<file path="src/rtl/mem_access_ctrl.sv">
// Access controller and DEPTH x DATA_W storage array with a 4-phase sel/valid
// handshake, a multi-cycle settle counter, early-release abort and range error.
module mem_access_ctrl #(
    parameter int unsigned ADDR_W     = 4,
    parameter int unsigned DATA_W     = 8,
    parameter int unsigned DEPTH      = 12,
    parameter int unsigned SETTLE_CYC = 2
) (
    input  logic              clk,
    input  logic              rst_n,
    input  logic              sel,
    input  logic              op,
    input  logic [ADDR_W-1:0] addr,
    input  logic [DATA_W-1:0] wdata,
    output logic              rw,
    output logic              valid,
    output logic              busy,
    output logic [DATA_W-1:0] rdata,
    output logic              err
);

    localparam int unsigned CNT_W = (SETTLE_CYC < 2) ? 1 : $clog2(SETTLE_CYC + 1);
    localparam logic [CNT_W-1:0] SETTLE_V = CNT_W'(SETTLE_CYC);
    localparam logic [CNT_W-1:0] CNT_ONE  = CNT_W'(1);

    typedef enum logic [1:0] {
        IDLE   = 2'd0,
        WRITE  = 2'd1,
        READ   = 2'd2,
        STABLE = 2'd3
    } state_t;

    state_t            state_q, state_d;
    logic [CNT_W-1:0]  cnt_q, cnt_d;
    logic              op_q, op_d;
    logic [ADDR_W-1:0] addr_q, addr_d;
    logic [DATA_W-1:0] wdata_q, wdata_d;
    logic [DATA_W-1:0] rdata_q, rdata_d;
    logic              err_q, err_d;
    logic              rw_q, rw_d;
    logic              valid_q, valid_d;
    logic              busy_q, busy_d;
    logic [DATA_W-1:0] mem_q [DEPTH];
    logic [DATA_W-1:0] mem_d [DEPTH];
    logic              in_range;

    // Out-of-range addresses are flagged, never wrapped, so every array
    // access below is guarded by in_range.
    assign in_range = (32'(addr_q) < DEPTH);

    always_comb begin
        state_d = state_q;
        cnt_d   = cnt_q;
        op_d    = op_q;
        addr_d  = addr_q;
        wdata_d = wdata_q;
        rdata_d = rdata_q;
        err_d   = err_q;
        mem_d   = mem_q;

        case (state_q)
            IDLE: begin
                err_d = 1'b0;
                if (sel) begin
                    op_d    = op;
                    addr_d  = addr;
                    wdata_d = wdata;
                    cnt_d   = CNT_ONE;
                    state_d = op ? WRITE : READ;
                end
            end
            WRITE, READ: begin
                if (!sel) begin
                    err_d   = 1'b0;
                    state_d = IDLE;
                end else if (cnt_q < SETTLE_V) begin
                    cnt_d = cnt_q + CNT_ONE;
                end else begin
                    err_d = !in_range;
                    if (state_q == WRITE) begin
                        if (in_range) begin
                            mem_d[addr_q] = wdata_q;
                        end
                    end else begin
                        rdata_d = in_range ? mem_q[addr_q] : '0;
                    end
                    state_d = STABLE;
                end
            end
            STABLE: begin
                if (!sel) begin
                    err_d   = 1'b0;
                    state_d = IDLE;
                end
            end
            default: state_d = IDLE;
        endcase

        // Status outputs are decoded from the next state so they are registered.
        busy_d  = (state_d == WRITE) || (state_d == READ);
        valid_d = (state_d == STABLE);
        rw_d    = (state_d == WRITE) || ((state_d == STABLE) && op_d);
    end

    always_ff @(posedge clk) begin
        if (!rst_n) begin
            state_q <= IDLE;
            cnt_q   <= '0;
            op_q    <= 1'b0;
            addr_q  <= '0;
            wdata_q <= '0;
            rdata_q <= '0;
            err_q   <= 1'b0;
            rw_q    <= 1'b0;
            valid_q <= 1'b0;
            busy_q  <= 1'b0;
            mem_q   <= '{default: '0};
        end else begin
            state_q <= state_d;
            cnt_q   <= cnt_d;
            op_q    <= op_d;
            addr_q  <= addr_d;
            wdata_q <= wdata_d;
            rdata_q <= rdata_d;
            err_q   <= err_d;
            rw_q    <= rw_d;
            valid_q <= valid_d;
            busy_q  <= busy_d;
            mem_q   <= mem_d;
        end
    end

    assign rw    = rw_q;
    assign valid = valid_q;
    assign busy  = busy_q;
    assign rdata = rdata_q;
    assign err   = err_q;

endmodule

</file>
<file path="config.mk">
export PLATFORM = asap7
export DESIGN_NAME = mem_access_ctrl
export DESIGN_NICKNAME = d
export VERILOG_FILES = /design/src/rtl/mem_access_ctrl.sv
export SDC_FILE = /design/constraint.sdc
export NUM_CORES = 1
export LEC_CHECK = 0
export BUFFER_PORTS_ARGS = -buffer_cell BUFx2_ASAP7_75t_R
export CELL_PAD_IN_SITES_DETAIL_PLACEMENT = 1
export CELL_PAD_IN_SITES_GLOBAL_PLACEMENT = 2
export CORE_ASPECT_RATIO = 0.6
export CORE_MARGIN = 1
export CORE_UTILIZATION = 30
export CORNER = BC
export DETAILED_ROUTE_END_ITERATION = 16
export PLACE_DENSITY = 0.75
export REMOVE_ABC_BUFFERS = 1
export SLEW_MARGIN = 20
export SYNTH_ARGS = -nofsm -noshare
export SYNTH_HDL_FRONTEND = slang
export SYNTH_SLANG_ARGS = --single-unit
export TNS_END_PERCENT = 50
</file>
<file path="constraint.sdc">
# times in ps, capacitances in fF
create_clock -name clk -period 230 [get_ports clk]
set_input_delay 46 -clock clk [delete_from_list [all_inputs] [get_ports clk]]
set_output_delay 46 -clock clk [all_outputs]
set_load 1 [all_outputs]
</file>
**Yosys cells after proc, flatten, opt, wreduce, memory -nomap -nowiden**

Cells that the tools add are included.

- Output and inout port bits: 12
- Register bits after elaboration: 125
- Word-level logic and storage cells: 77

- Muxes and demuxes: 23
- $lt $le $gt $ge: 4
- Reduce and logical (&&, ||, !) cells: 13
- Bitwise logic cells: 3
- $add $sub $neg: 1
- Eq/ne operators: 11

Operators by type and width:

| cell | count |
|---|---|
| bitwise mux 96 bit | 1 |
| binary-select mux 8 bit (select 4 bit) | 1 |
| demux 8 bit (select 4 bit) | 1 |
| 2-to-1 mux 8 bit | 4 |
| 2-to-1 mux 2 bit | 8 |
| == test 2 bit (second input constant) | 4 |
| != test 2 bit (second input constant) | 4 |
| AND reduction 4 bit | 2 |
| one-hot mux 2 bit (3 select lines) | 1 |
| >= comparator 5 bit (second input constant) | 1 |
| less-than comparator 5 x 1 -> 1 bit (second input constant) | 1 |
| 2-to-1 mux 1 bit | 5 |
| NOT 4 -> 5 bit | 1 |
| AND reduction 5 bit | 1 |
| == test 2 x 1 -> 1 bit (second input constant) | 2 |
| less-than comparator 4 bit (second input constant) | 1 |
| one-hot mux 2 bit (2 select lines) | 1 |
| AND reduction 2 bit | 2 |
| != test 3 bit (second input constant) | 1 |
| one-hot mux 1 bit (3 select lines) | 1 |
| adder 2 x 1 -> 2 bit (second input constant) | 1 |
| logical AND 1 bit | 2 |
| logical NOT 2 bit | 1 |
| logical OR 1 bit | 2 |
| 5 further kinds | 6 |

**Longest topological paths before layout**

Gate-level depths: netlist of the first run.

- Depth after elaboration: 7
- Depth in mapped cells: 8

**Worst setup path before layout of the first run**

OpenSTA, ideal clock, no wires.

- Path kind: reg-to-reg
- Start point: reg state_q[1]
- End point: reg mem_q[70] (netlist name)
- Setup slack: 28.6 ps
- Library setup time: 15.2 ps
- Path buffers: 2
- Data required time: 214.8 ps
- Data arrival time: 186.2 ps
- Stages on the path, launching flop included: 8
- Cell sequence: DFFHQNx1 > BUFx6f > AND2x2 > AND5x1 > NAND2x1 > BUFx2 > NAND2x1 > OA211x2

- Cells in the longest elaborated chain, start to end: 3
- Elaborated cells between the ends (all ways): 4
- Those cells by class: eq/ne: 2; reduce/logical: 2

RTL lines:

| element | RTL line | RTL |
|---|---|---|
| from (decl) | 33 | `state_t state_q, state_d;` |
| from (signal assigned) | 119 | `state_q <= state_d;` |
| == test 2 x 1 -> 1 bit or == test 2 bit (tied branches) | 61, 80 |  |
| OR reduction 2 bit | 61 | `case (state_q)` |
| AND reduction 5 bit (no line) (*) | -- |  |
| to (signal assigned) | 129 | `mem_q <= mem_d;` |
| to (decl) | 43 | `logic [DATA_W-1:0] mem_q [DEPTH];` |

Every way passes the cells marked *; elsewhere a longest branch is shown, timed or not.
A chain may end at the register's enable or synchronous reset.

**Final worst setup path of the first run**

- Start point: reg addr_q[2]
- End point: reg mem_q[57] (netlist name)

- Cells in the longest elaborated chain, start to end: 6
- Elaborated cells between the ends (all ways): 9
- Those cells by class: order compare: 3; mux: 3; bitwise: 1; reduce/logical: 2

RTL lines:

| element | RTL line | RTL |
|---|---|---|
| from (decl) | 36 | `logic [ADDR_W-1:0] addr_q, addr_d;` |
| from (signal assigned) | 122 | `addr_q <= addr_d;` |
| NOT 4 -> 5 bit (implied by the code) | 82 | `mem_d[addr_q] = wdata_q;` |
| >= comparator 5 bit (implied by the code) or less-than comparator 5 x 1 -> 1 bit (tied branches) | 82 |  |
| logical AND 1 bit (implied by the code) | 82 |  |
| 2-to-1 mux 8 bit (implied by the code) | 82 |  |
| demux 8 bit (select 4 bit) | 82 |  |
| bitwise mux 96 bit | 82 |  |

Parallel ways exist; a longest one is shown, timed or not.

==> impl_metrics.sql, run 1 <==
INSERT INTO impl_metrics (metric_group, metric, value, unit) VALUES
('critical_path', 'worst_setup_path_start_kind', 'flop', ''),
('timing', 'fin_crit_period', '208', 'ps'),
('clock_network', 'clock_tree.root_cell', 'BUFx8', ''),
('detailed_routing', 'post_drt_wl_per_cell', '2.48', 'um'),
('die', 'core', '286', 'sq um'),
('timing', 'worst_slew_pin_slew', '102', 'ps'),
('pwr', 'switching_power', '0.522', 'mW'),
('place', 'dpl-instance-area', '90.8', 'sq um'),
('global_route', 'first_pass_grt_wire_length', '3.12', 'mm'),
('global_route', 'grt_util_m3', '10.6', '%'),
('layout', 'final_area', '98.2', 'sq um'),
('layout', 'regArea', '36.5', 'sq um'),
('critical_path', 'criticalPathCategory', 'reg2reg', ''),
('clock_network', 'cts_post_setup_buffers_inserted', '0', ''),
('layout', 'synthToLayoutAreaGrowth', '11.6', '%'),
('detailed_routing', 'vias_per_cell', '7.60', ''),
('synth', 'synth.cell_area', '87.9', 'sq um'),
('timing', 'finalClockSkew', '6.50', 'ps'),
('place', 'dp_slack', '17.9', 'ps'),
('synth', 'yosys_warnings', '1', ''),
('clock_network', 'htreeDepth', '4', ''),
('die', 'die_h', '15.3', 'um'),
('clock_network', 'insertion_delay', '60', 'ps'),
('timing', 'fin_tns_setup', '0', 'ps'),
('timing', 'timing.slew.headroom', '68.0', '%'),
('place', 'gpl.final_weighted_congestion', '0.569', ''),
('layout', 'antennaDiodeCount', '0', ''),
('global_route', 'grt_util_m4', '2.44', '%'),
('critical_path', 'data_required_time_of_the_critical_path', '277', 'ps'),
('status', 'result_of_the_run', 'completed', ''),
('layout', 'drive_gt1_share', '34.9', '%'),
('layout', 'multi_input_area', '40.9', 'sq um'),
('global_route', 'global_route.overflow_total', '0', ''),
('clock_network', 'cts.sink_count', '125', ''),
('pwr', 'p_per_area', '23600', 'nW/um^2'),
('detailed_routing', 'detailedRoute.firstIterationViolations', '181', ''),
('global_route', 'global_route.usage.total', '6.97', '%'),
('critical_path', 'timing.critical_path.arrival', '255', 'ps'),
('synth', 'synth_seq_cells', '125', ''),
('critical_path', 'crit_fanout', '9', ''),
('timing', 'fmax', '4800', 'MHz'),
('die', 'number_of_i_o_pins', '28', ''),
('global_route', 'pin_count_of_the_biggest_net_entering_global_routing', '60', ''),
('global_route', 'grtUsagem2', '20.0', '%'),
('synth', 'synth.yosys.seq_area_share', '41.5', '%'),
('place', 'place_hpwl', '1.39', 'mm'),
('pwr', 'power_frac_clock', '55.3', '%'),
('timing', 'holdWs', '5.40', 'ps'),
('detailed_routing', 'remaining_drc_errors', '0', ''),
('die', 'initial_standard_cell_utilization_of_the_core', '30.8', '%'),
('run', 'max_cap_viol_count', '0', ''),
('synth', 'synth_largest_area_cell', 'DFFHQNx1', ''),
('synth', 'netlist_instances', '711', ''),
('clock_network', 'clock_path_buffers', '2', ''),
('timing', 'grt_setup_unrepaired', 'no', ''),
('detailed_routing', 'firstDrtPassIters', '4', ''),
('die', 'die_width', '24.1', 'um'),
('pwr', 'logic_gate_share_of_total_power', '8.0', '%'),
('pwr', 'static-leakage-power', '70.3', 'nW'),
('timing', 'final.period_utilization', '90.6', '%'),
('global_route', 'via_count_of_the_first_global_routing_pass', '5524', ''),
('critical_path', 'timing.critical_path.to_type', 'flop', ''),
('pwr', 'power.share.sequential', '36.6', '%'),
('pwr', 'power.share.switching', '22.5', '%'),
('place', 'number_of_buffers_added_on_ports', '27', ''),
('timing', 'slack_of_the_critical_path', '21.6', 'ps'),
('synth', 'post_synth_main_area_contributors', 'DFFHQNx1 (41%), OA211x2 (20%), NAND2x1 (14%)', ''),
('clock_network', 'cts-resized-gates', '0', ''),
('synth', 'average_cell_area_after_synthesis', '0.124', 'sq um'),
('layout', 'finish.utilization', '34.4', '%'),
('layout', 'layout.filler_cells', '1593', '');
power by group through the flow:
stage | logic (mW) | registers [mW] | clock network [mW]
floorplan | 0.0982 | 0.901 | 0
global placement | 0.185 | 0.869 | 0
detailed placement | 0.185 | 0.870 | 0
CTS | 0.186 | 0.849 | 1.29
global route | 0.195 | 0.847 | 1.32
finish | 0.186 | 0.848 | 1.28
worst max-delay path: stages (launching register included):
cell      delay, ps
DFFHQNx1         58
OR5x2            57
BUFx3            25
NOR2x1           25
OA211x2          27
synth_stat cells, drive strengths merged:
cell type	count
AND2	9
AND3	9
AND4	9
AND5	2
AO21	35
AOI21	1
BUF	64
DFFHQN	125
INV	116
NAND2	143
NOR2	14
NOR3	4
OA21	2
OA211	150
OR2	1
OR3	9
OR4	17
OR5	1
metal layers:
layer / vias up / wire length, um
M1: 2412 / -
M2: 3613 / 1100
M3: 275 / 789
M4: 30 / 157
M5: 0 / 24
M6: 0 / 0
M7: - / 0
cell usage in the layout (no fill, tap or decap), types with 11 or more instances in the layout:
master    instances
OA211x2         150
AO21x1           35
NAND2x1         142
BUFx6f           11
DFFHQNx1        124
INVx1           115
BUFx2            28
BUFx3            22
OR4x1            17
NOR2x1           14
BUFx16f          16
registers in the layout, summed over array words and instances, names as in the netlist:
signal / count
rw: 1
wdata_q: 8
op_q: 1
err: 1
cnt_q: 2
busy: 1
addr_q: 4
mem_q: 96
state_q: 2
rdata: 8
valid: 1
layout make-up:
cell class / instances / share of cell area (%)
timing repair buffer: 60 / 5.60
clock inverter: 2 / 0.149
clock buffer: 28 / 7.38
tap: 96 / 2.85
inverter: 116 / 5.18
multi-input combinational: 406 / 41.7
sequential: 125 / 37.2
through the flow:
step | instances | power, mW
floorplan | 647 | 0.999
global placement | 803 | 1.05
detailed placement | 803 | 1.05
CTS | 833 | 2.32
global route | 833 | 2.36
finish | 833 | 2.31
worst paths after layout:
kind	depth (start not counted)	to	start
setup / recovery	4	mem_q[57]	addr_q[2]
hold / removal	2	op_q	rst_n
setup reg to reg	4	mem_q[57]	addr_q[2]
hold reg to reg	2	rdata[6]	rdata[6]
cell families after synthesis:
logic type	Yosys count	share of synthesized area, %
AOI/OAI and AO/OA	188	23.7
buffers and inverters	180	12.0
and+or+nand+nor	218	22.8
DFF	125	41.5
Note: power is estimated with default switching activity, not from simulation.
==> run 2, diff against run 1 <==
MAX_ROUTING_LAYER = M5   (was not set)
==> run 2 against run 1 <==
Design area up 0.27%. Highest routed layer unchanged. Wire length grew 1.9%. Largest cell class unchanged. Core utilization grew 0.092 points.
==> impl_metrics.sql, run 2 (synthesis gave the netlist of run 1 again) <==
INSERT INTO impl_metrics (metric_group, metric, value, unit) VALUES
('layout', 'regArea', '36.5', 'sq um'),
('die', 'number_of_i_o_pins', '28', ''),
('clock_network', 'clock_path_buffers', '2', ''),
('pwr', 'switching_power', '0.522', 'mW'),
('global_route', 'first_pass_grt_wire_length', '3.12', 'mm'),
('clock_network', 'clock_tree.root_cell', 'BUFx8', ''),
('pwr', 'peak_supply_drop', '0.0132', 'V'),
('pwr', 'power_report.internal_total', '1.79', 'mW'),
('timing', 'fin_crit_period', '207', 'ps'),
('run', 'max_cap_viol_count', '0', ''),
('critical_path', 'timing.critical_path.arrival', '254', 'ps'),
('pwr', 'power.share.sequential', '36.6', '%'),
('critical_path', 'timing.critical_path.to_type', 'flop', ''),
('die', 'core', '286', 'sq um'),
('clock_network', 'clk_transition_reported_paths', '9', 'ps'),
('detailed_routing', 'post_drt_wl_per_cell', '2.52', 'um'),
('layout', 'multi_input_area', '40.9', 'sq um'),
('clock_network', 'cts_post_setup_buffers_inserted', '0', ''),
('detailed_routing', 'dr_wl_m4', '190', 'um'),
('layout', 'most-common-layout-cells', 'OA211x2 (150), NAND2x1 (142), DFFHQNx1 (124), INVx1 (115), AO21x1 (35)', ''),
('clock_network', 'cts-resized-gates', '0', ''),
('layout', 'final_common_cell', 'OA211x2', ''),
('critical_path', 'criticalPathCategory', 'reg2reg', ''),
('clock_network', 'htreeDepth', '4', ''),
('critical_path', 'crit_path_cell_trace', 'OR5x2 -> BUFx3 -> NOR2x1 -> OA211x2', ''),
('critical_path', 'data_required_time_of_the_critical_path', '276', 'ps'),
('timing', 'fmax', '4830', 'MHz'),
('place', 'place_hpwl', '1.42', 'mm'),
('worst_hold_path', 'hold_class', 'in2reg', ''),
('critical_path', 'crit_fanout', '9', ''),
('timing', 'setup_violations', '0', ''),
('place', 'dpl-instance-area', '91.0', 'sq um'),
('critical_path', 'critical_path.n_buffers_inverters', '1', ''),
('detailed_routing', 'vias_per_cell', '7.51', ''),
('place', 'number_of_buffers_added_on_ports', '27', ''),
('clock_network', 'tritoncts.num_buffers', '17', ''),
('global_route', 'global_route.overflow_total', '0', ''),
('clock_network', 'cts.sink_count', '125', ''),
('detailed_routing', 'routed_length_on_m2', '1.11', 'mm'),
('layout', 'antennaDiodeCount', '0', ''),
('timing', 'worst_slew_pin_slew', '95.1', 'ps'),
('detailed_routing', 'wl_m3', '786', 'um'),
('detailed_routing', 'firstDrtPassIters', '4', ''),
('pwr', 'static-leakage-power', '70.5', 'nW'),
('detailed_routing', 'route.vias.total', '6279', ''),
('global_route', 'via_count_of_the_first_global_routing_pass', '5406', ''),
('status', 'result_of_the_run', 'completed', ''),
('die', 'placementRows', '48', ''),
('pwr', 'power_frac_clock', '55.2', '%'),
('critical_path', 'crit_family', 'simple AND/OR/NAND/NOR gates', ''),
('pwr', 'p_per_area', '23500', 'nW/um^2'),
('timing', 'grt_setup_unrepaired', 'no', ''),
('global_route', 'pin_count_of_the_biggest_net_entering_global_routing', '48', ''),
('timing', 'timing.slew.headroom', '70.3', '%'),
('detailed_routing', 'final_antenna_net_count', '0', ''),
('clock_network', 'insertion_delay', '59', 'ps'),
('clock_network', 'cts_tree', 'done', ''),
('layout', 'drive_gt1_share', '35.1', '%'),
('clock_network', 'cts-hold-fix-buffers', '0', ''),
('die', 'initial_standard_cell_utilization_of_the_core', '30.8', '%'),
('critical_path', 'critPathSlowestCell', 'DFFHQNx1', ''),
('timing', 'drv_slew', '0', ''),
('layout', 'final_area', '98.4', 'sq um'),
('detailed_routing', 'remaining_drc_errors', '0', ''),
('pwr', 'power.share.switching', '22.5', '%'),
('die', 'die_h', '15.3', 'um'),
('detailed_routing', 'totalWireLength', '2.11', 'mm'),
('layout', 'synthToLayoutAreaGrowth', '11.9', '%'),
('critical_path', 'worst_setup_path_start_kind', 'flop', ''),
('layout', 'layout.filler_cells', '1595', ''),
('die', 'floorplan.die_area', '368', 'sq um'),
('global_route', 'global_route.usage.total', '9.19', '%'),
('pwr', 'logic_gate_share_of_total_power', '8.2', '%'),
('detailed_routing', 'detailedRoute.firstIterationViolations', '180', ''),
('layout', 'largest_reg_flops', '96', ''),
('timing', 'finalClockSkew', '5.28', 'ps'),
('pwr', 'post-layout-total-power', '2.32', 'mW'),
('timing', 'timing.final.hold_violations', '0', ''),
('place', 'gpl.final_weighted_congestion', '0.596', ''),
('timing', 'holdWs', '7.50', 'ps'),
('die', 'die_width', '24.1', 'um'),
('layout', 'fin_nets', '743', ''),
('timing', 'final.period_utilization', '90.1', '%'),
('layout', 'largest_register', 'mem_q', ''),
('critical_path', 'cpPeakStageDelay', '58', 'ps');
==> run 2: cell types whose count changed in the layout (fill, tap and decap cells not counted) <==
| cell | delta |
|---|---|
| BUFx6f | +2 |
| BUFx2 | +4 |
| BUFx3 | -1 |
| BUFx4f | -2 |
==> run 2: layer usage <==
layer  global-route usage [%]  up-vias  share of wire (%)
M1                          -     2416                  -
M2                       20.5     3514                 53
M3                       10.5      323                 37
M4                       2.58       26                9.0
M5                       1.21        0                1.0
M6                          -        0                  0
M7                          -        -                  0
==> run 2: stage by stage <==
step | util, % | TNS (ps) | instances | setup WS, ps
2_1_floorplan | - | -14015 | 647 | -208
3_3_place_gp | 31.9 | 0 | 804 | 19.1
3_5_place_dp | 31.9 | 0 | 804 | 18.7
4_1_cts | 34.5 | 0 | 836 | 24.9
5_1_grt | 34.5 | 0 | 836 | 18.8
6_report | 34.5 | 0 | 836 | 22.8
==> run 2: final cells by class <==
type	count	area share (%)
well taps	96	2.84
clock buffers	30	7.42
inverters	116	5.17
repair buffers	61	5.79
flip-flops and latches	125	37.1
multi-input cells	406	41.6
clock inverters	2	0.148
==> run 2: path summary, 6_finish.rpt <==
check / startpoint / endpoint / slack, ps / depth (start not counted)
worst min register to register: rdata[5] / rdata[5] / 47 / 2
worst max-delay path: addr_q[2] / mem_q[57] / 23 / 4
worst min-delay path: addr[2] / addr_q[2] / 8 / 2
worst max register to register: addr_q[2] / mem_q[57] / 23 / 4
==> run 2: power groups by stage <==
stage,registers (mW),logic [mW],clock network (mW)
after floorplan,0.901,0.0982,0
after global placement,0.869,0.188,0
after detailed placement,0.869,0.188,0
after CTS,0.848,0.189,1.29
after global routing,0.847,0.199,1.32
final,0.848,0.190,1.28
==> run 3, diff against run 2 <==
CORE_UTILIZATION = 41   (was 30)
PLACE_DENSITY = 0.93   (was 0.75)
SLEW_MARGIN = 40   (was 20)
==> run 3 against run 2 <==
Non-clock buffer count stayed put. Register-to-register slack barely moved. Design area down 1.7%. Setup slack better by 1.4 ps. Flip-flop and latch count unchanged. Count of clock-buffer cells in the layout shrank 2. Sequential power about the same. Sequential share of layout area up 0.64 points.
==> impl_metrics.sql, run 3 (synthesis gave the netlist of run 1 again) <==
INSERT INTO impl_metrics (metric_group, metric, value, unit) VALUES
('global_route', 'global_route.overflow_total', '0', ''),
('timing', 'drv_slew', '0', ''),
('critical_path', 'timing.critical_path.to_type', 'flop', ''),
('clock_network', 'clk_transition_reported_paths', '11', 'ps'),
('clock_network', 'cts-hold-fix-buffers', '0', ''),
('timing', 'timing.final.hold_violations', '0', ''),
('clock_network', 'htreeDepth', '4', ''),
('worst_hold_path', 'hold_depth', '2', ''),
('place', 'dpl.cell_count', '790', ''),
('detailed_routing', 'route.vias.total', '6329', ''),
('timing', 'timing.slew.headroom', '72.4', '%'),
('timing', 'slack_of_the_critical_path', '24.2', 'ps'),
('pwr', 'p_per_area', '22100', 'nW/um^2'),
('timing', 'finalClockSkew', '4.14', 'ps'),
('place', 'place_hpwl', '1.39', 'mm'),
('timing', 'setup_violations', '0', ''),
('status', 'result_of_the_run', 'completed', ''),
('pwr', 'peak_supply_drop', '0.00776', 'V'),
('die', 'number_of_i_o_pins', '28', ''),
('global_route', 'first_pass_grt_wire_length', '3.13', 'mm'),
('critical_path', 'regToRegEndpoint', 'mem_q[60]', ''),
('detailed_routing', 'vias_per_cell', '7.70', ''),
('clock_network', 'clock_tree.root_cell', 'BUFx4', ''),
('worst_hold_path', 'min_from', 'wdata[4]', ''),
('layout', 'fin_nets', '743', ''),
('critical_path', 'critPathSlowestCell', 'DFFHQNx1', ''),
('detailed_routing', 'post_drt_wl_per_cell', '2.47', 'um'),
('worst_hold_path', 'hold_class', 'in2reg', ''),
('critical_path', 'cpPeakStageDelay', '59', 'ps'),
('timing', 'holdWs', '4.13', 'ps'),
('worst_hold_path', 'hold-path-endpoint', 'wdata_q[4]', ''),
('critical_path', 'crit_path_cell_trace', 'OR5x2 -> BUFx3 -> NOR2x1 -> OA211x2', ''),
('timing', 'grt_setup_unrepaired', 'no', ''),
('die', 'floorplan.die_area', '279', 'sq um'),
('global_route', 'global_route.usage.total', '11.7', '%'),
('critical_path', 'criticalPathCategory', 'reg2reg', ''),
('layout', 'layout.cells.non_filler', '822', ''),
('critical_path', 'data_required_time_of_the_critical_path', '282', 'ps'),
('die', 'initial_standard_cell_utilization_of_the_core', '42.1', '%'),
('critical_path', 'critical_path.n_buffers_inverters', '1', ''),
('layout', 'drive_gt1_share', '35.1', '%'),
('clock_network', 'clock_path_buffers', '2', ''),
('critical_path', 'crit_fanout', '9', ''),
('die', 'placementRows', '41', ''),
('place', 'dp_slack', '20.0', 'ps'),
('detailed_routing', 'detailedRoute.firstIterationViolations', '273', ''),
('layout', 'final_area', '96.8', 'sq um'),
('detailed_routing', 'final_antenna_net_count', '0', ''),
('timing', 'final.period_utilization', '89.5', '%'),
('layout', 'most-common-layout-cells', 'OA211x2 (150), NAND2x1 (142), DFFHQNx1 (124), INVx1 (115), AO21x1 (35)', ''),
('place', 'dpl-instance-area', '90.4', 'sq um'),
('layout', 'antennaDiodeCount', '0', ''),
('timing', 'fin_crit_period', '206', 'ps'),
('layout', 'largest_reg_flops', '96', ''),
('layout', 'final_common_cell', 'OA211x2', ''),
('critical_path', 'worst_setup_path_start_kind', 'flop', ''),
('layout', 'synthToLayoutAreaGrowth', '10.1', '%'),
('detailed_routing', 'remaining_drc_errors', '0', ''),
('detailed_routing', 'totalWireLength', '2.03', 'mm'),
('timing', 'fmax', '4860', 'MHz'),
('detailed_routing', 'firstDrtPassIters', '4', ''),
('global_route', 'via_count_of_the_first_global_routing_pass', '5965', ''),
('critical_path', 'reg2reg_from', 'addr_q[2]', ''),
('clock_network', 'tritoncts.num_buffers', '17', ''),
('place', 'gpl.final_weighted_congestion', '0.618', ''),
('die', 'die_width', '20.9', 'um'),
('die', 'core', '209', 'sq um'),
('clock_network', 'cts-resized-gates', '0', ''),
('timing', 'worst_slew_pin_slew', '88.4', 'ps'),
('clock_network', 'cts_post_setup_buffers_inserted', '0', ''),
('clock_network', 'cts.sink_count', '125', ''),
('place', 'number_of_buffers_added_on_ports', '27', ''),
('run', 'max_cap_viol_count', '0', ''),
('die', 'die_h', '13.3', 'um'),
('layout', 'largest_register', 'mem_q', ''),
('critical_path', 'crit_family', 'simple AND/OR/NAND/NOR gates', ''),
('global_route', 'pin_count_of_the_biggest_net_entering_global_routing', '41', ''),
('clock_network', 'insertion_delay', '62', 'ps'),
('critical_path', 'ff_to_ff_path_depth', '4', ''),
('critical_path', 'timing.critical_path.arrival', '258', 'ps'),
('critical_path', 'register_to_register_setup_slack', '24', 'ps'),
('pwr', 'static-leakage-power', '69.1', 'nW'),
('layout', 'finish.utilization', '46.4', '%'),
('clock_network', 'cts_tree', 'done', '');
[run 3: per-layer routing]
metal,routed length [um],track usage (%),vias up
M2,920,24.3,3537
M5,23,1.52,0
M3,897,15.8,350
M7,0,-,-
M4,190,2.21,26
M1,-,-,2416
M6,0,-,0
[run 3: worst max path at each step]
| stage | start | endpoint | slack [ps] | depth (start not counted) |
|---|---|---|---|---|
| 2_1_floorplan | addr_q[1] | mem_q[48] | -208 | 4 |
| 4_1_cts | addr_q[2] | mem_q[60] | 29 | 4 |
| 3_5_place_dp | sel | mem_q[61] | 20 | 6 |
| 3_3_place_gp | sel | mem_q[57] | 21 | 6 |
| 5_1_grt | addr_q[2] | mem_q[60] | 22 | 4 |
| 6_report | addr_q[2] | mem_q[60] | 24 | 4 |
[run 3: report_power, final]
group	internal [mW]	leakage [nW]	switching [mW]
Combinational	0.0682	42.6	0.118
Clock	0.741	5.98	0.364
Sequential	0.835	20.6	0.00980
Total	1.64	69.1	0.492
[run 3: area by class of cell]
cell class                      count  area, sq um
Multi-Input combinational cell    406         40.9
Clock inverter                      4        0.321
Sequential cell                   125         36.5
Timing Repair Buffer               61         5.58
Fill cell                        1311          112
Tap cell                           82         2.39
Clock buffer                       28         5.99
Inverter                          116         5.09
[run 3: worst reg2reg max path, stage by stage, from the launching register on]
cell and delay (ps):
DFFHQNx1 59, OR5x2 59, BUFx3 28, NOR2x1 23, OA211x2 28
[run 3: per-stage QoR]
| step | setup TNS (ps) | power (mW) |
|---|---|---|
| CTS | 0 | 2.14 |
| floorplan | -14015 | 0.999 |
| detailed placement | 0 | 1.05 |
| finish | 0 | 2.14 |
| global route | 0 | 2.18 |
| global placement | 0 | 1.05 |
